## src/rtl/ctrl_unit_seq.sv

```systemverilog
// Instruction-decode control unit: opcode -> registered control word,
// two-word IADD, halt/resume, stall/flush. Illegal trap: CTRL_ILLEGAL_TRAP_EN.
module ctrl_unit_seq #(
  parameter int WORD_W = 16,
  parameter int OPC_W  = 7,
  parameter int SIG_W  = 23,
  parameter int CNT_W  = 16
) (
  input  logic              clk,
  input  logic              reset,
  input  logic [WORD_W-1:0] instr_word,
  input  logic              in_valid,
  output logic              in_ready,
  input  logic              stall,
  input  logic              flush,
  input  logic              resume,
  output logic [SIG_W-1:0]  sig_out,
  output logic              sig_valid,
  output logic [WORD_W-1:0] imm_out,
  output logic              halted,
  output logic              illegal,
  output logic [CNT_W-1:0]  retired
);

  typedef enum logic [1:0] {RUN, IMM, HALT} state_t;

  localparam logic [6:0] OP_NOT  = 7'b0010001;
  localparam logic [6:0] OP_INC  = 7'b0000011;
  localparam logic [6:0] OP_OUT  = 7'b0011001;
  localparam logic [6:0] OP_IN   = 7'b0011000;
  localparam logic [6:0] OP_HLT  = 7'b1100001;
  localparam logic [6:0] OP_NOP  = 7'b1101000;
  localparam logic [6:0] OP_SETC = 7'b1100010;
  localparam logic [6:0] OP_MOV  = 7'b0010101;
  localparam logic [6:0] OP_ADD  = 7'b0001101;
  localparam logic [6:0] OP_SUB  = 7'b0001001;
  localparam logic [6:0] OP_AND  = 7'b0001111;
  localparam logic [6:0] OP_IADD = 7'b0100000;

  localparam logic [22:0] S_NOT  = 23'b01110111000001001100011;
  localparam logic [22:0] S_INC  = 23'b01110110000000001100011;
  localparam logic [22:0] S_OUT  = 23'b01100111000001011100011;
  localparam logic [22:0] S_IN   = 23'b01111111000001011100011;
  localparam logic [22:0] S_HLT  = 23'b00000011000001110000001;
  localparam logic [22:0] S_NOP  = 23'b01100111000001110100001;
  localparam logic [22:0] S_SETC = 23'b01100111000000011100011;
  localparam logic [22:0] S_MOV  = 23'b01110111000001011100011;
  localparam logic [22:0] S_ADD  = 23'b01110111000000001100011;
  localparam logic [22:0] S_SUB  = 23'b01110111000000101100011;
  localparam logic [22:0] S_AND  = 23'b01110111000000111100011;
  localparam logic [22:0] S_IADD = 23'b10110111100000001100011;

  localparam logic [OPC_W-1:0] LOW_MASK = OPC_W'(7'h7F);

  state_t           state;
  logic [OPC_W-1:0] opc;
  logic [6:0]       op7;
  logic             hi_zero;
  logic [22:0]      dsig;
  logic             legal;
  logic             is_hlt;
  logic             is_iadd;
  logic             accept;

  assign opc      = instr_word[WORD_W-1 -: OPC_W];
  assign op7      = opc[6:0];
  assign hi_zero  = (opc & ~LOW_MASK) == '0;
  assign in_ready = !stall && !flush && (state != HALT);
  assign accept   = in_valid && in_ready;
  assign halted   = (state == HALT);
  assign is_hlt   = legal && (op7 == OP_HLT);
  assign is_iadd  = legal && (op7 == OP_IADD);

  // Unknown or over-wide opcodes fall back to the NOP word.
  always_comb begin
    dsig  = S_NOP;
    legal = 1'b1;
    unique case (1'b1)
      (op7 == OP_NOT):  dsig = S_NOT;
      (op7 == OP_INC):  dsig = S_INC;
      (op7 == OP_OUT):  dsig = S_OUT;
      (op7 == OP_IN):   dsig = S_IN;
      (op7 == OP_HLT):  dsig = S_HLT;
      (op7 == OP_NOP):  dsig = S_NOP;
      (op7 == OP_SETC): dsig = S_SETC;
      (op7 == OP_MOV):  dsig = S_MOV;
      (op7 == OP_ADD):  dsig = S_ADD;
      (op7 == OP_SUB):  dsig = S_SUB;
      (op7 == OP_AND):  dsig = S_AND;
      (op7 == OP_IADD): dsig = S_IADD;
      default:          legal = 1'b0;
    endcase
    if (!hi_zero) begin
      dsig  = S_NOP;
      legal = 1'b0;
    end
  end

`ifdef CTRL_ILLEGAL_TRAP_EN
  logic ill_q;
  assign illegal = ill_q;
`else
  assign illegal = 1'b0;
`endif

  always_ff @(posedge clk) begin
    if (reset) begin
      state     <= RUN;
      sig_out   <= '0;
      sig_valid <= 1'b0;
      imm_out   <= '0;
      retired   <= '0;
`ifdef CTRL_ILLEGAL_TRAP_EN
      ill_q     <= 1'b0;
`endif
    end else if (flush) begin
      state     <= RUN;
      sig_valid <= 1'b0;
      sig_out   <= SIG_W'(S_NOP);
    end else if (!stall) begin
      if (sig_valid) retired <= retired + CNT_W'(1);
      sig_valid <= 1'b0;
      sig_out   <= SIG_W'(S_NOP);
      unique case (state)
        RUN: if (accept) begin
          if (is_iadd) begin
            state <= IMM;
          end else begin
            sig_valid <= 1'b1;
            sig_out   <= SIG_W'(dsig);
            if (is_hlt) state <= HALT;
`ifdef CTRL_ILLEGAL_TRAP_EN
            if (!legal) begin
              ill_q <= 1'b1;
              state <= HALT;
            end
`endif
          end
        end
        IMM: if (accept) begin
          imm_out   <= instr_word;
          sig_out   <= SIG_W'(S_IADD);
          sig_valid <= 1'b1;
          state     <= RUN;
        end
        HALT: if (resume) state <= RUN;
        default: state <= RUN;
      endcase
    end
  end

endmodule

```

## config.mk

```make
export PLATFORM = ihp-sg13g2
export DESIGN_NAME = ctrl_unit_seq
export DESIGN_NICKNAME = d
export VERILOG_FILES = /design/src/rtl/ctrl_unit_seq.sv
export SDC_FILE = /design/constraint.sdc
export NUM_CORES = 1
export LEC_CHECK = 0
export BUFFER_PORTS_ARGS = -buffer_cell sg13g2_buf_2
export CORE_MARGIN = 18
export CORE_UTILIZATION = 30
export DETAILED_ROUTE_END_ITERATION = 12
export GPL_ROUTABILITY_DRIVEN = 0
export PLACE_DENSITY = 0.62
export REMOVE_ABC_BUFFERS = 1
export SLEW_MARGIN = 20
export SYNTH_ARGS = -nofsm -noshare
export SYNTH_HDL_FRONTEND = slang
export SYNTH_SLANG_ARGS = --single-unit
export TNS_END_PERCENT = 100
```

## constraint.sdc

```tcl
create_clock -name clk -period 1.7 [get_ports clk]
set_input_delay 0.34 -clock clk [delete_from_list [all_inputs] [get_ports clk]]
set_output_delay 0.34 -clock clk [all_outputs]
set_load 0.01 [all_outputs]
```

# After elaboration in Yosys (flattened, before gate mapping)

Cells that the tools add are included.

Eq/ne operators: 20
Bitwise gates (word level): 2
Reductions and logical operators: 13
Multiplexer cells: 18
Add/subtract/negate cells: 1

Operators with widths:

| kind                                                | count |
|---|---|
| case mux 23 bit (11 select lines)                   | 1 |
| two-way mux 23 bit                                  | 3 |
| case mux 23 bit (2 select lines)                    | 1 |
| two-way mux 22 bit                                  | 2 |
| equality test 7 x 5 -> 1 bit, second input constant | 4 |
| equality test 7 x 4 -> 1 bit, second input constant | 3 |
| equality test 7 bit, second input constant          | 3 |
| adder 16 x 1 -> 16 bit, second input constant       | 1 |
| OR reduction 12 bit                                 | 1 |
| two-way mux 2 bit                                   | 5 |
| != test 2 bit, second input constant                | 4 |
| equality test 7 x 2 -> 1 bit, second input constant | 1 |
| equality test 7 x 6 -> 1 bit, second input constant | 1 |
| case mux 2 bit (3 select lines)                     | 1 |
| logical AND 1 bit                                   | 5 |
| AND reduction 5 bit                                 | 1 |
| two-way mux 1 bit                                   | 4 |
| AND reduction 4 bit                                 | 1 |
| != test 3 bit, second input constant                | 1 |
| AND reduction 3 bit                                 | 1 |
| equality test 2 x 1 -> 1 bit, second input constant | 1 |
| equality test 2 bit, second input constant          | 1 |
| zero test 1 bit                                     | 2 |
| zero test 2 bit                                     | 1 |
| other kinds (4)                                     | 5 |

Flip-flop bits (word level): 58
Word-level logic and storage cells: 60
Output and inout port bits: 59

# Depth between registers and ports, before layout

Gate-level depths: netlist of the first run.

Word-level depth: 9
Depth in mapped cells: 8
Depth with buffers taken out: 5

# Worst setup path after synthesis of the first run

No wires, ideal clock.

Path type: input-to-reg
From: input stall
To: register retired[13]
Path slack: 0.509 ns
Stages: 6
Data arrival time: 1.067 ns
Library setup time: 0.124 ns
Cells stage by stage: buf_8 > nor2b_2 > nand4_1 > nor4_1 > xnor2_1 > nor2_1

Longest elaborated chain between the ends: 2

Ends and longest elaborated chain:

| item                                 | line | source |
|---|---|---|
| from (decl)                          | 14   | `input logic stall,` |
| inverter 1 bit (no source line)      | n/a  |  |
| AND reduction 3 bit (no source line) | n/a  |  |
| to (signal assigned)                 | 121  | `if (sig_valid) retired <= retired + CNT_W'(1);` |
| to (decl)                            | 22   | `output logic [CNT_W-1:0] retired` |

No other way between the ends.
A chain may end at the register's enable or synchronous reset.

# Final worst setup path of the first run

From: register retired[4]
To: register retired[13]

Longest elaborated chain between the ends: 1

Ends and longest elaborated chain:

| item                   | line |
|---|---|
| adder 16 x 1 -> 16 bit | 121 |

No other way between the ends.

==> results of run 1 <==
-- cell usage after synthesis --
cell / n
dfrbpq_1: 46
nand2_1: 43
nor2_1: 31
buf_1: 23
a21oi_1: 21
inv_1: 14
nor3_1: 10
o21ai_1: 10
xor2_1: 9
a221oi_1: 8
xnor2_1: 8
nand2b_1: 7
nand3_1: 7
nor2b_1: 7
and2_1: 6
a22oi_1: 5
nand4_1: 5
or2_1: 5
buf_2: 4
nand3b_1: 4
nor4_1: 2
and3_1: 1
and3_2: 1
and4_1: 1
buf_4: 1
buf_8: 1
nor2b_2: 1
tiehi: 1
tielo: 1
-- cell type report --
cell class / instances / area share
Multi-Input combinational cell: 192 / 0.332
Inverter: 14 / 0.0141
Tie cell: 54 / 0.0724
Clock buffer: 9 / 0.0241
Timing Repair Buffer: 86 / 0.140
Sequential cell: 46 / 0.416
Clock inverter: 2 / 0.00201
-- path summary, 6_finish.rpt --
path                 startpoint     endpoint  slack (ps)  cells after the start
hold / removal    instr_word[2]   imm_out[2]         280                      3
hold reg to reg      imm_out[0]   imm_out[0]         300                      2
setup reg to reg     retired[4]  retired[13]         410                      5
setup / recovery     retired[4]  retired[13]         410                      5
-- state kept, by name, summed over array words and instances (netlist names) --
name	flops
state	2
sig_out	11
sig_valid	1
imm_out	16
retired	16
-- layer usage --
metal,part of all wire,up-vias
Metal2,0.54,907
Metal1,-,1148
Metal5,0.0035,-
Metal4,0.012,3
Metal3,0.44,30
-- metrics by stage --
step	power [W]	utilization	hold WS, ps
after floorplan	0.00154	-	296
after global placement	0.00160	0.374	286
after detailed placement	0.00160	0.374	291
after CTS	0.00205	0.384	261
after global routing	0.00210	0.384	251
final	0.00203	0.384	278
-- kinds of logic after synthesis --
logic type	synth area share
xor gates and xnor gates	0.0563
DFF	0.514
buffers and inverters	0.0725
AOI/OAI and AO/OA	0.103
other	0.00331
and+or+nand+nor	0.251
-- tightest hold or removal path: stages --
cell and delay (ps):
buf_2 60, nand2_1 30, a21oi_1 50
-- power by group through the flow --
stage | sequential (W) | clock, W | combinational [W]
5_1_grt | 0.00147 | 0.000506 | 0.000128
4_1_cts | 0.00147 | 0.000471 | 0.000112
2_1_floorplan | 0.00149 | 0 | 0.0000468
3_3_place_gp | 0.00149 | 0 | 0.000111
6_report | 0.00147 | 0.000446 | 0.000113
3_5_place_dp | 0.00149 | 0 | 0.000112
==> impl_metrics.toml, run 1 <==
[status]
status = "finished clean"

[place]
post-place-cells = 392
placement.cell_area_um2 = 5270
place.port_buffers = 72
pre_cts_setup_slack_ps = 257
dp_hpwl_mm = 7.37

[final_layout]
sequential_cell_area_um2 = 2250
layout.cells.most_common = "buf_2"
layout-area-overhead-vs-synth_pct = 23.6
final_cell_mix = "buf_2 (73), dfrbpq_1 (46), tiehi (46)"
combined_area_of_the_multi_input_logic_cells_um2 = 1800
number_of_antenna_cells_inserted = 0
layout.nets = 425
final_cell_area_um2 = 5420
instances_no_fill = 403
fillerInstances = 935
post_route_cells_drive_above_1_share = 0.208

[floorplan]
start_util = 0.310
core_um2 = 14100
die_w_um = 157
die_height_um = 157
nWellTaps = 0
num_rows = 31
die_area_um2 = 24600
io_pins = 81

[global_route]
grtUsagemetal2 = 0.127
wire_length_of_the_first_global_routing_pass_mm = 14.1
number_of_antenna_violations_at_the_first_check_in_global_routing = 0
largest_net_degree_at_the_start_of_global_routing = 9
globalRoute.totalOverflow = 0
vias_in_the_first_global_route = 2169
gr-usage-metal3 = 0.0835
grt_usage = 0.0515
groute.layer.metal4.usage = 0
grt.busiest_layer = "Metal2"

[pwr]
seq_power_share = 0.725
switching_fraction_of_total_power = 0.159
power_per_cell_area_nw_per_um2 = 375
clkPwrFrac = 0.220
static_leakage_nw = 557
power.net_switching_w = 0.000323
ir_worst_vdd_v = 0.00377
combPwrFrac = 0.056
internal-power_w = 0.00171

[drt]
metal4RoutedLength_um = 109
wire_per_inst_um = 22.8
dr_wl_metal3_mm = 4.08
via_per_inst = 5.18
initialDrtViolationCount = 89
final_antenna_net_count = 0
wl_mm = 9.20
firstDrtPassIters = 4
detailroute.via_count = 2088
wl_metal2_mm = 4.98
post-route-drc-count = 0

[setup_path]
critical_path.endpoint_type = "register"
crit_path_max_fanout = 6
cp_slowest_cell = "nand4_1"
path_delay_family = "simple AND/OR/NAND/NOR gates"
path_buf_inv = 0
category_of_the_most_critical_setup_path = "reg2reg"
crit_path_arrival_time_ps = 1400
worstSetupStartpointType = "register"
critical_path.max_stage_delay_ps = 290
cp_cell_sequence = "and3_2, nand4_1, nor4_1, xnor2_1, nor2_1"
critical_path_required_ps = 1810

[worst_hold_path]
min-delay-path-class = "in2reg"

[clock_network]
cts_sinks = 46
tritoncts_clock_tree = "done"
cts_post_setup_buffers_inserted = 0
clk_slew_on_worst_s_h_paths_ps = 50
post_cts_repair_resize_count = 0
number_of_clock_buffers_inserted_by_tritoncts = 9
cts_root_buf = "buf_4"
clock_tree.buffer_depth = 2
cts-htree-levels = 3
count_of_hold_fix_buffers_inserted_at_cts = 0
insertion_delay_ps = 230

[timing]
layout_setup_ws_ps = 411
count_of_endpoints_failing_hold_in_the_final_timing_report = 0
fin_crit_sh = 0.758
grt_setup_unrepaired = "no"
final_setup_violation_count = 0
pins_over_their_fanout_limit = 0
timing.clock.skew_ps = 6.71
final_period_minus_worst_setup_slack_ps = 1290
maxSlewHeadroom = 0.879
fmax_mhz = 776
finalSetupTns_ps = 0
tightestPinTransition_ps = 303
final_max_slew_viol_count = 0

[logic_synthesis]
syn_inst = 283
ys_seq_elements = 46
synth_cell_type_count = 29
register_area_share_after_synthesis = 0.514
cell_area_after_synthesis_um2 = 4380
synth_top_area_cell = "dfrbpq_1"
yosys-top-cells-area = "dfrbpq_1 (51%), nand2_1 (7.1%), nor2_1 (5.1%)"
synthesis.area_per_instance_um2 = 15.5
synth_warnings = 1
synth_top_cell_area_share = 0.514

[flow_run]
maxCapViolCount = 0
(Power assumes the default switching activity.)
==> run 2, diff against run 1 <==
--- a/config.mk
+++ b/config.mk
@@ -5,6 +5,7 @@
 export SDC_FILE = /design/constraint.sdc
 export NUM_CORES = 1
 export LEC_CHECK = 0
+export ABC_AREA = 1
 export BUFFER_PORTS_ARGS = -buffer_cell sg13g2_buf_2
 export CORE_MARGIN = 18
 export CORE_UTILIZATION = 30
==> constraint.sdc (replaced) <==
create_clock -name clk -period 1.2 [get_ports clk]
set_input_delay 0.24 -clock clk [delete_from_list [all_inputs] [get_ports clk]]
set_output_delay 0.24 -clock clk [all_outputs]
set_load 0.01 [all_outputs]
==> run 2 against run 1 <==
  * Sequential power increased by 42%
  * The flow now finishes with violations (setup timing)
  * Global-route usage about the same
  * Synthesized cell count increased by 1.4%
  * Hold slack got worse by 82 ps
  * Register-to-register slack got worse by 530 ps
  * Sequential share of layout area decreased by 3.3 points
==> impl_metrics.toml, run 2 <==
[drt]
detailroute.via_count = 2248
final_antenna_net_count = 0
initialDrtViolationCount = 51
via_per_inst = 4.68
wl_mm = 9.06
post-route-drc-count = 0
wire_per_inst_um = 18.9
firstDrtPassIters = 6

[logic_synthesis]
ys_seq_elements = 46
synth_common_cells = "inv_1 (47), dfrbpq_1 (46), nor2_1 (34)"
syn_inst = 287
mux_share_of_post_synthesis_cell_area = 0
synth_warnings = 1
synth_cell_type_count = 24
yosys.area_share.simple = 0.230
main_combinational_cell_family_by_area_after_synthesis = "simple AND/OR/NAND/NOR gates"
synth_top_cell_area_share = 0.533
yosys.area_share.xor_xnor = 0
cell_area_after_synthesis_um2 = 4230
synth_top_area_cell = "dfrbpq_1"
synth_compound_gate_area_share = 0.126
yosys-top-cells-area = "dfrbpq_1 (53%), a21oi_1 (6.4%), inv_1 (6.1%)"
register_area_share_after_synthesis = 0.533
synthMostInstantiatedCell = "inv_1"
synthesis.area_per_instance_um2 = 14.7
synth_ff_type = "dfrbpq_1"

[timing]
final_max_slew_viol_count = 0
final_period_minus_worst_setup_slack_ps = 1320
final_setup_violation_count = 5
fin_crit_sh = 1.10
maxSlewHeadroom = 0.933
layout_setup_ws_ps = -123
pins_over_their_fanout_limit = 0
count_of_endpoints_failing_hold_in_the_final_timing_report = 0
timing.clock.skew_ps = 3.45
tightestPinTransition_ps = 169
grt_setup_unrepaired = "yes"
hold_ws_ps = 196
fmax_mhz = 756

[status]
violations = "setup timing"
status = "complete, but fails checks"

[setup_path]
critical_path_required_ps = 1310
crit_path_arrival_time_ps = 1430
critical_path.endpoint_type = "register"
critical_path.endpoint = "retired[14]"
number_of_cells_on_the_worst_reg_to_reg_path = 11
critPathLaunch = "sig_valid"
category_of_the_most_critical_setup_path = "reg2reg"
critical_path.reg2reg.endpoint = "retired[14]"
timing.rr.start = "sig_valid"
worst-r2r-setup-slack_ps = -120
worstSetupStartpointType = "register"
crit_path_max_fanout = 5

[final_layout]
layout.cells.most_common = "buf_2"
post_route_cells_drive_above_1_share = 0.235
layout.nets = 502
final_cell_mix = "buf_2 (77), buf_1 (70), inv_1 (47)"
layout-area-overhead-vs-synth_pct = 39.4
reg.largest.list = "imm_out (16), retired (16), sig_out (11)"
number_of_antenna_cells_inserted = 0
layout.core_utilization = 0.426

[floorplan]
die_area_um2 = 23900
nWellTaps = 0
die_w_um = 155
start_util = 0.306
die_height_um = 155
io_pins = 81
core_um2 = 13800
num_rows = 31

[clock_network]
clock_tree.buffer_depth = 2
insertion_delay_ps = 230
number_of_clock_buffers_inserted_by_tritoncts = 9
tritoncts_clock_tree = "done"
clk_slew_on_worst_s_h_paths_ps = 50
cts_root_buf = "buf_4"
cts_sinks = 46
cts-htree-levels = 3

[place]
place.port_buffers = 72
dp_hpwl_mm = 7.46
pre_cts_setup_slack_ps = -285

[global_route]
wire_length_of_the_first_global_routing_pass_mm = 13.9
largest_net_degree_at_the_start_of_global_routing = 9
vias_in_the_first_global_route = 2301
globalRoute.totalOverflow = 0
number_of_antenna_violations_at_the_first_check_in_global_routing = 0
grt_usage = 0.0517

[pwr]
finalPower_w = 0.00287
ir_worst_vdd_v = 0.00431
static_leakage_nw = 513
power_per_cell_area_nw_per_um2 = 487

[worst_hold_path]
min-delay-path-class = "in2reg"

[flow_run]
maxCapViolCount = 0
run 2: cell types whose count changed after synthesis, sizes merged, moves of 4 or more:
cell | previous run | this run
nand2 | 43 | 23
nor2 | 31 | 35
xor2 | 9 | 0
o21ai | 10 | 27
inv | 14 | 47
a221oi | 8 | 1
xnor2 | 8 | 0
or2 | 5 | 0
a21oi | 21 | 30
buf | 29 | 22
nand3b | 4 | 0
a22oi | 5 | 0
nor3 | 10 | 30
run 2: cell families (layout without fill, tap and decap cells):
logic type | count (synthesis) | count (layout)
AO/OA/AOI/OAI | 58 | 58
AND/OR/NAND/NOR | 112 | 112
other | 2 | 54
flip-flops | 46 | 46
buffers and inverters | 69 | 210
run 2: final cells by class:
class / instances / area (um^2)
timing repair buffer: 152 / 1300
tie: 54 / 392
fill: 909 / 7940
clock inverter: 2 / 10.9
clock buffer: 9 / 131
multi-input combinational: 170 / 1550
inverter: 47 / 259
sequential: 46 / 2260
run 2: power by group:
group | switching [W] | internal, W
clock | 0.000333 | 0.000281
sequential | 0.00000736 | 0.00208
combinational | 0.000104 | 0.0000652
run 2: metrics by stage:
step	setup TNS, ps	instance area, um^2	cells
CTS	-428	5850	480
global route	-1300	5890	480
global placement	-4560	5660	464
detailed placement	-7400	5660	464
floorplan	-2650	4410	317
finish	-415	5890	480
run 2: repair_timing:
| action | in CTS | in global routing |
|---|---|---|
| hold buffers | 0 | 0 |
| setup endpoints to repair | 6 | 28 |
| pin swaps | 1 | 3 |
| gates resized for setup | 3 | 11 |
| setup buffers | 5 | 1 |
run 2: worst min path at each step:
stage	startpoint	cells after the start	endpoint
6_report	reset	2	sig_out[16]
5_1_grt	reset	2	sig_out[16]
4_1_cts	reset	2	sig_out[16]
3_5_place_dp	imm_out[6]	2	imm_out[6]
3_3_place_gp	imm_out[8]	2	imm_out[8]
2_1_floorplan	imm_out[0]	2	imm_out[0]
run 2: metal layers:
metal | GRT usage | wire [um] | up-vias
Metal1 | - | - | 1289
Metal2 | 0.126 | 5010 | 944
Metal3 | 0.0854 | 3990 | 15
Metal4 | 0 | 64 | 0
Metal5 | 0 | 0 | -
run 2: critical path, cell delays in order, from the launching register on:
cell	delay, ps
dfrbpq_2	190
inv_2	30
nor3_2	100
nand4_1	140
buf_2	110
nor3_2	80
nand4_1	90
buf_2	100
nor3_2	140
and2_1	140
nor2_1	40
nor2_2	40
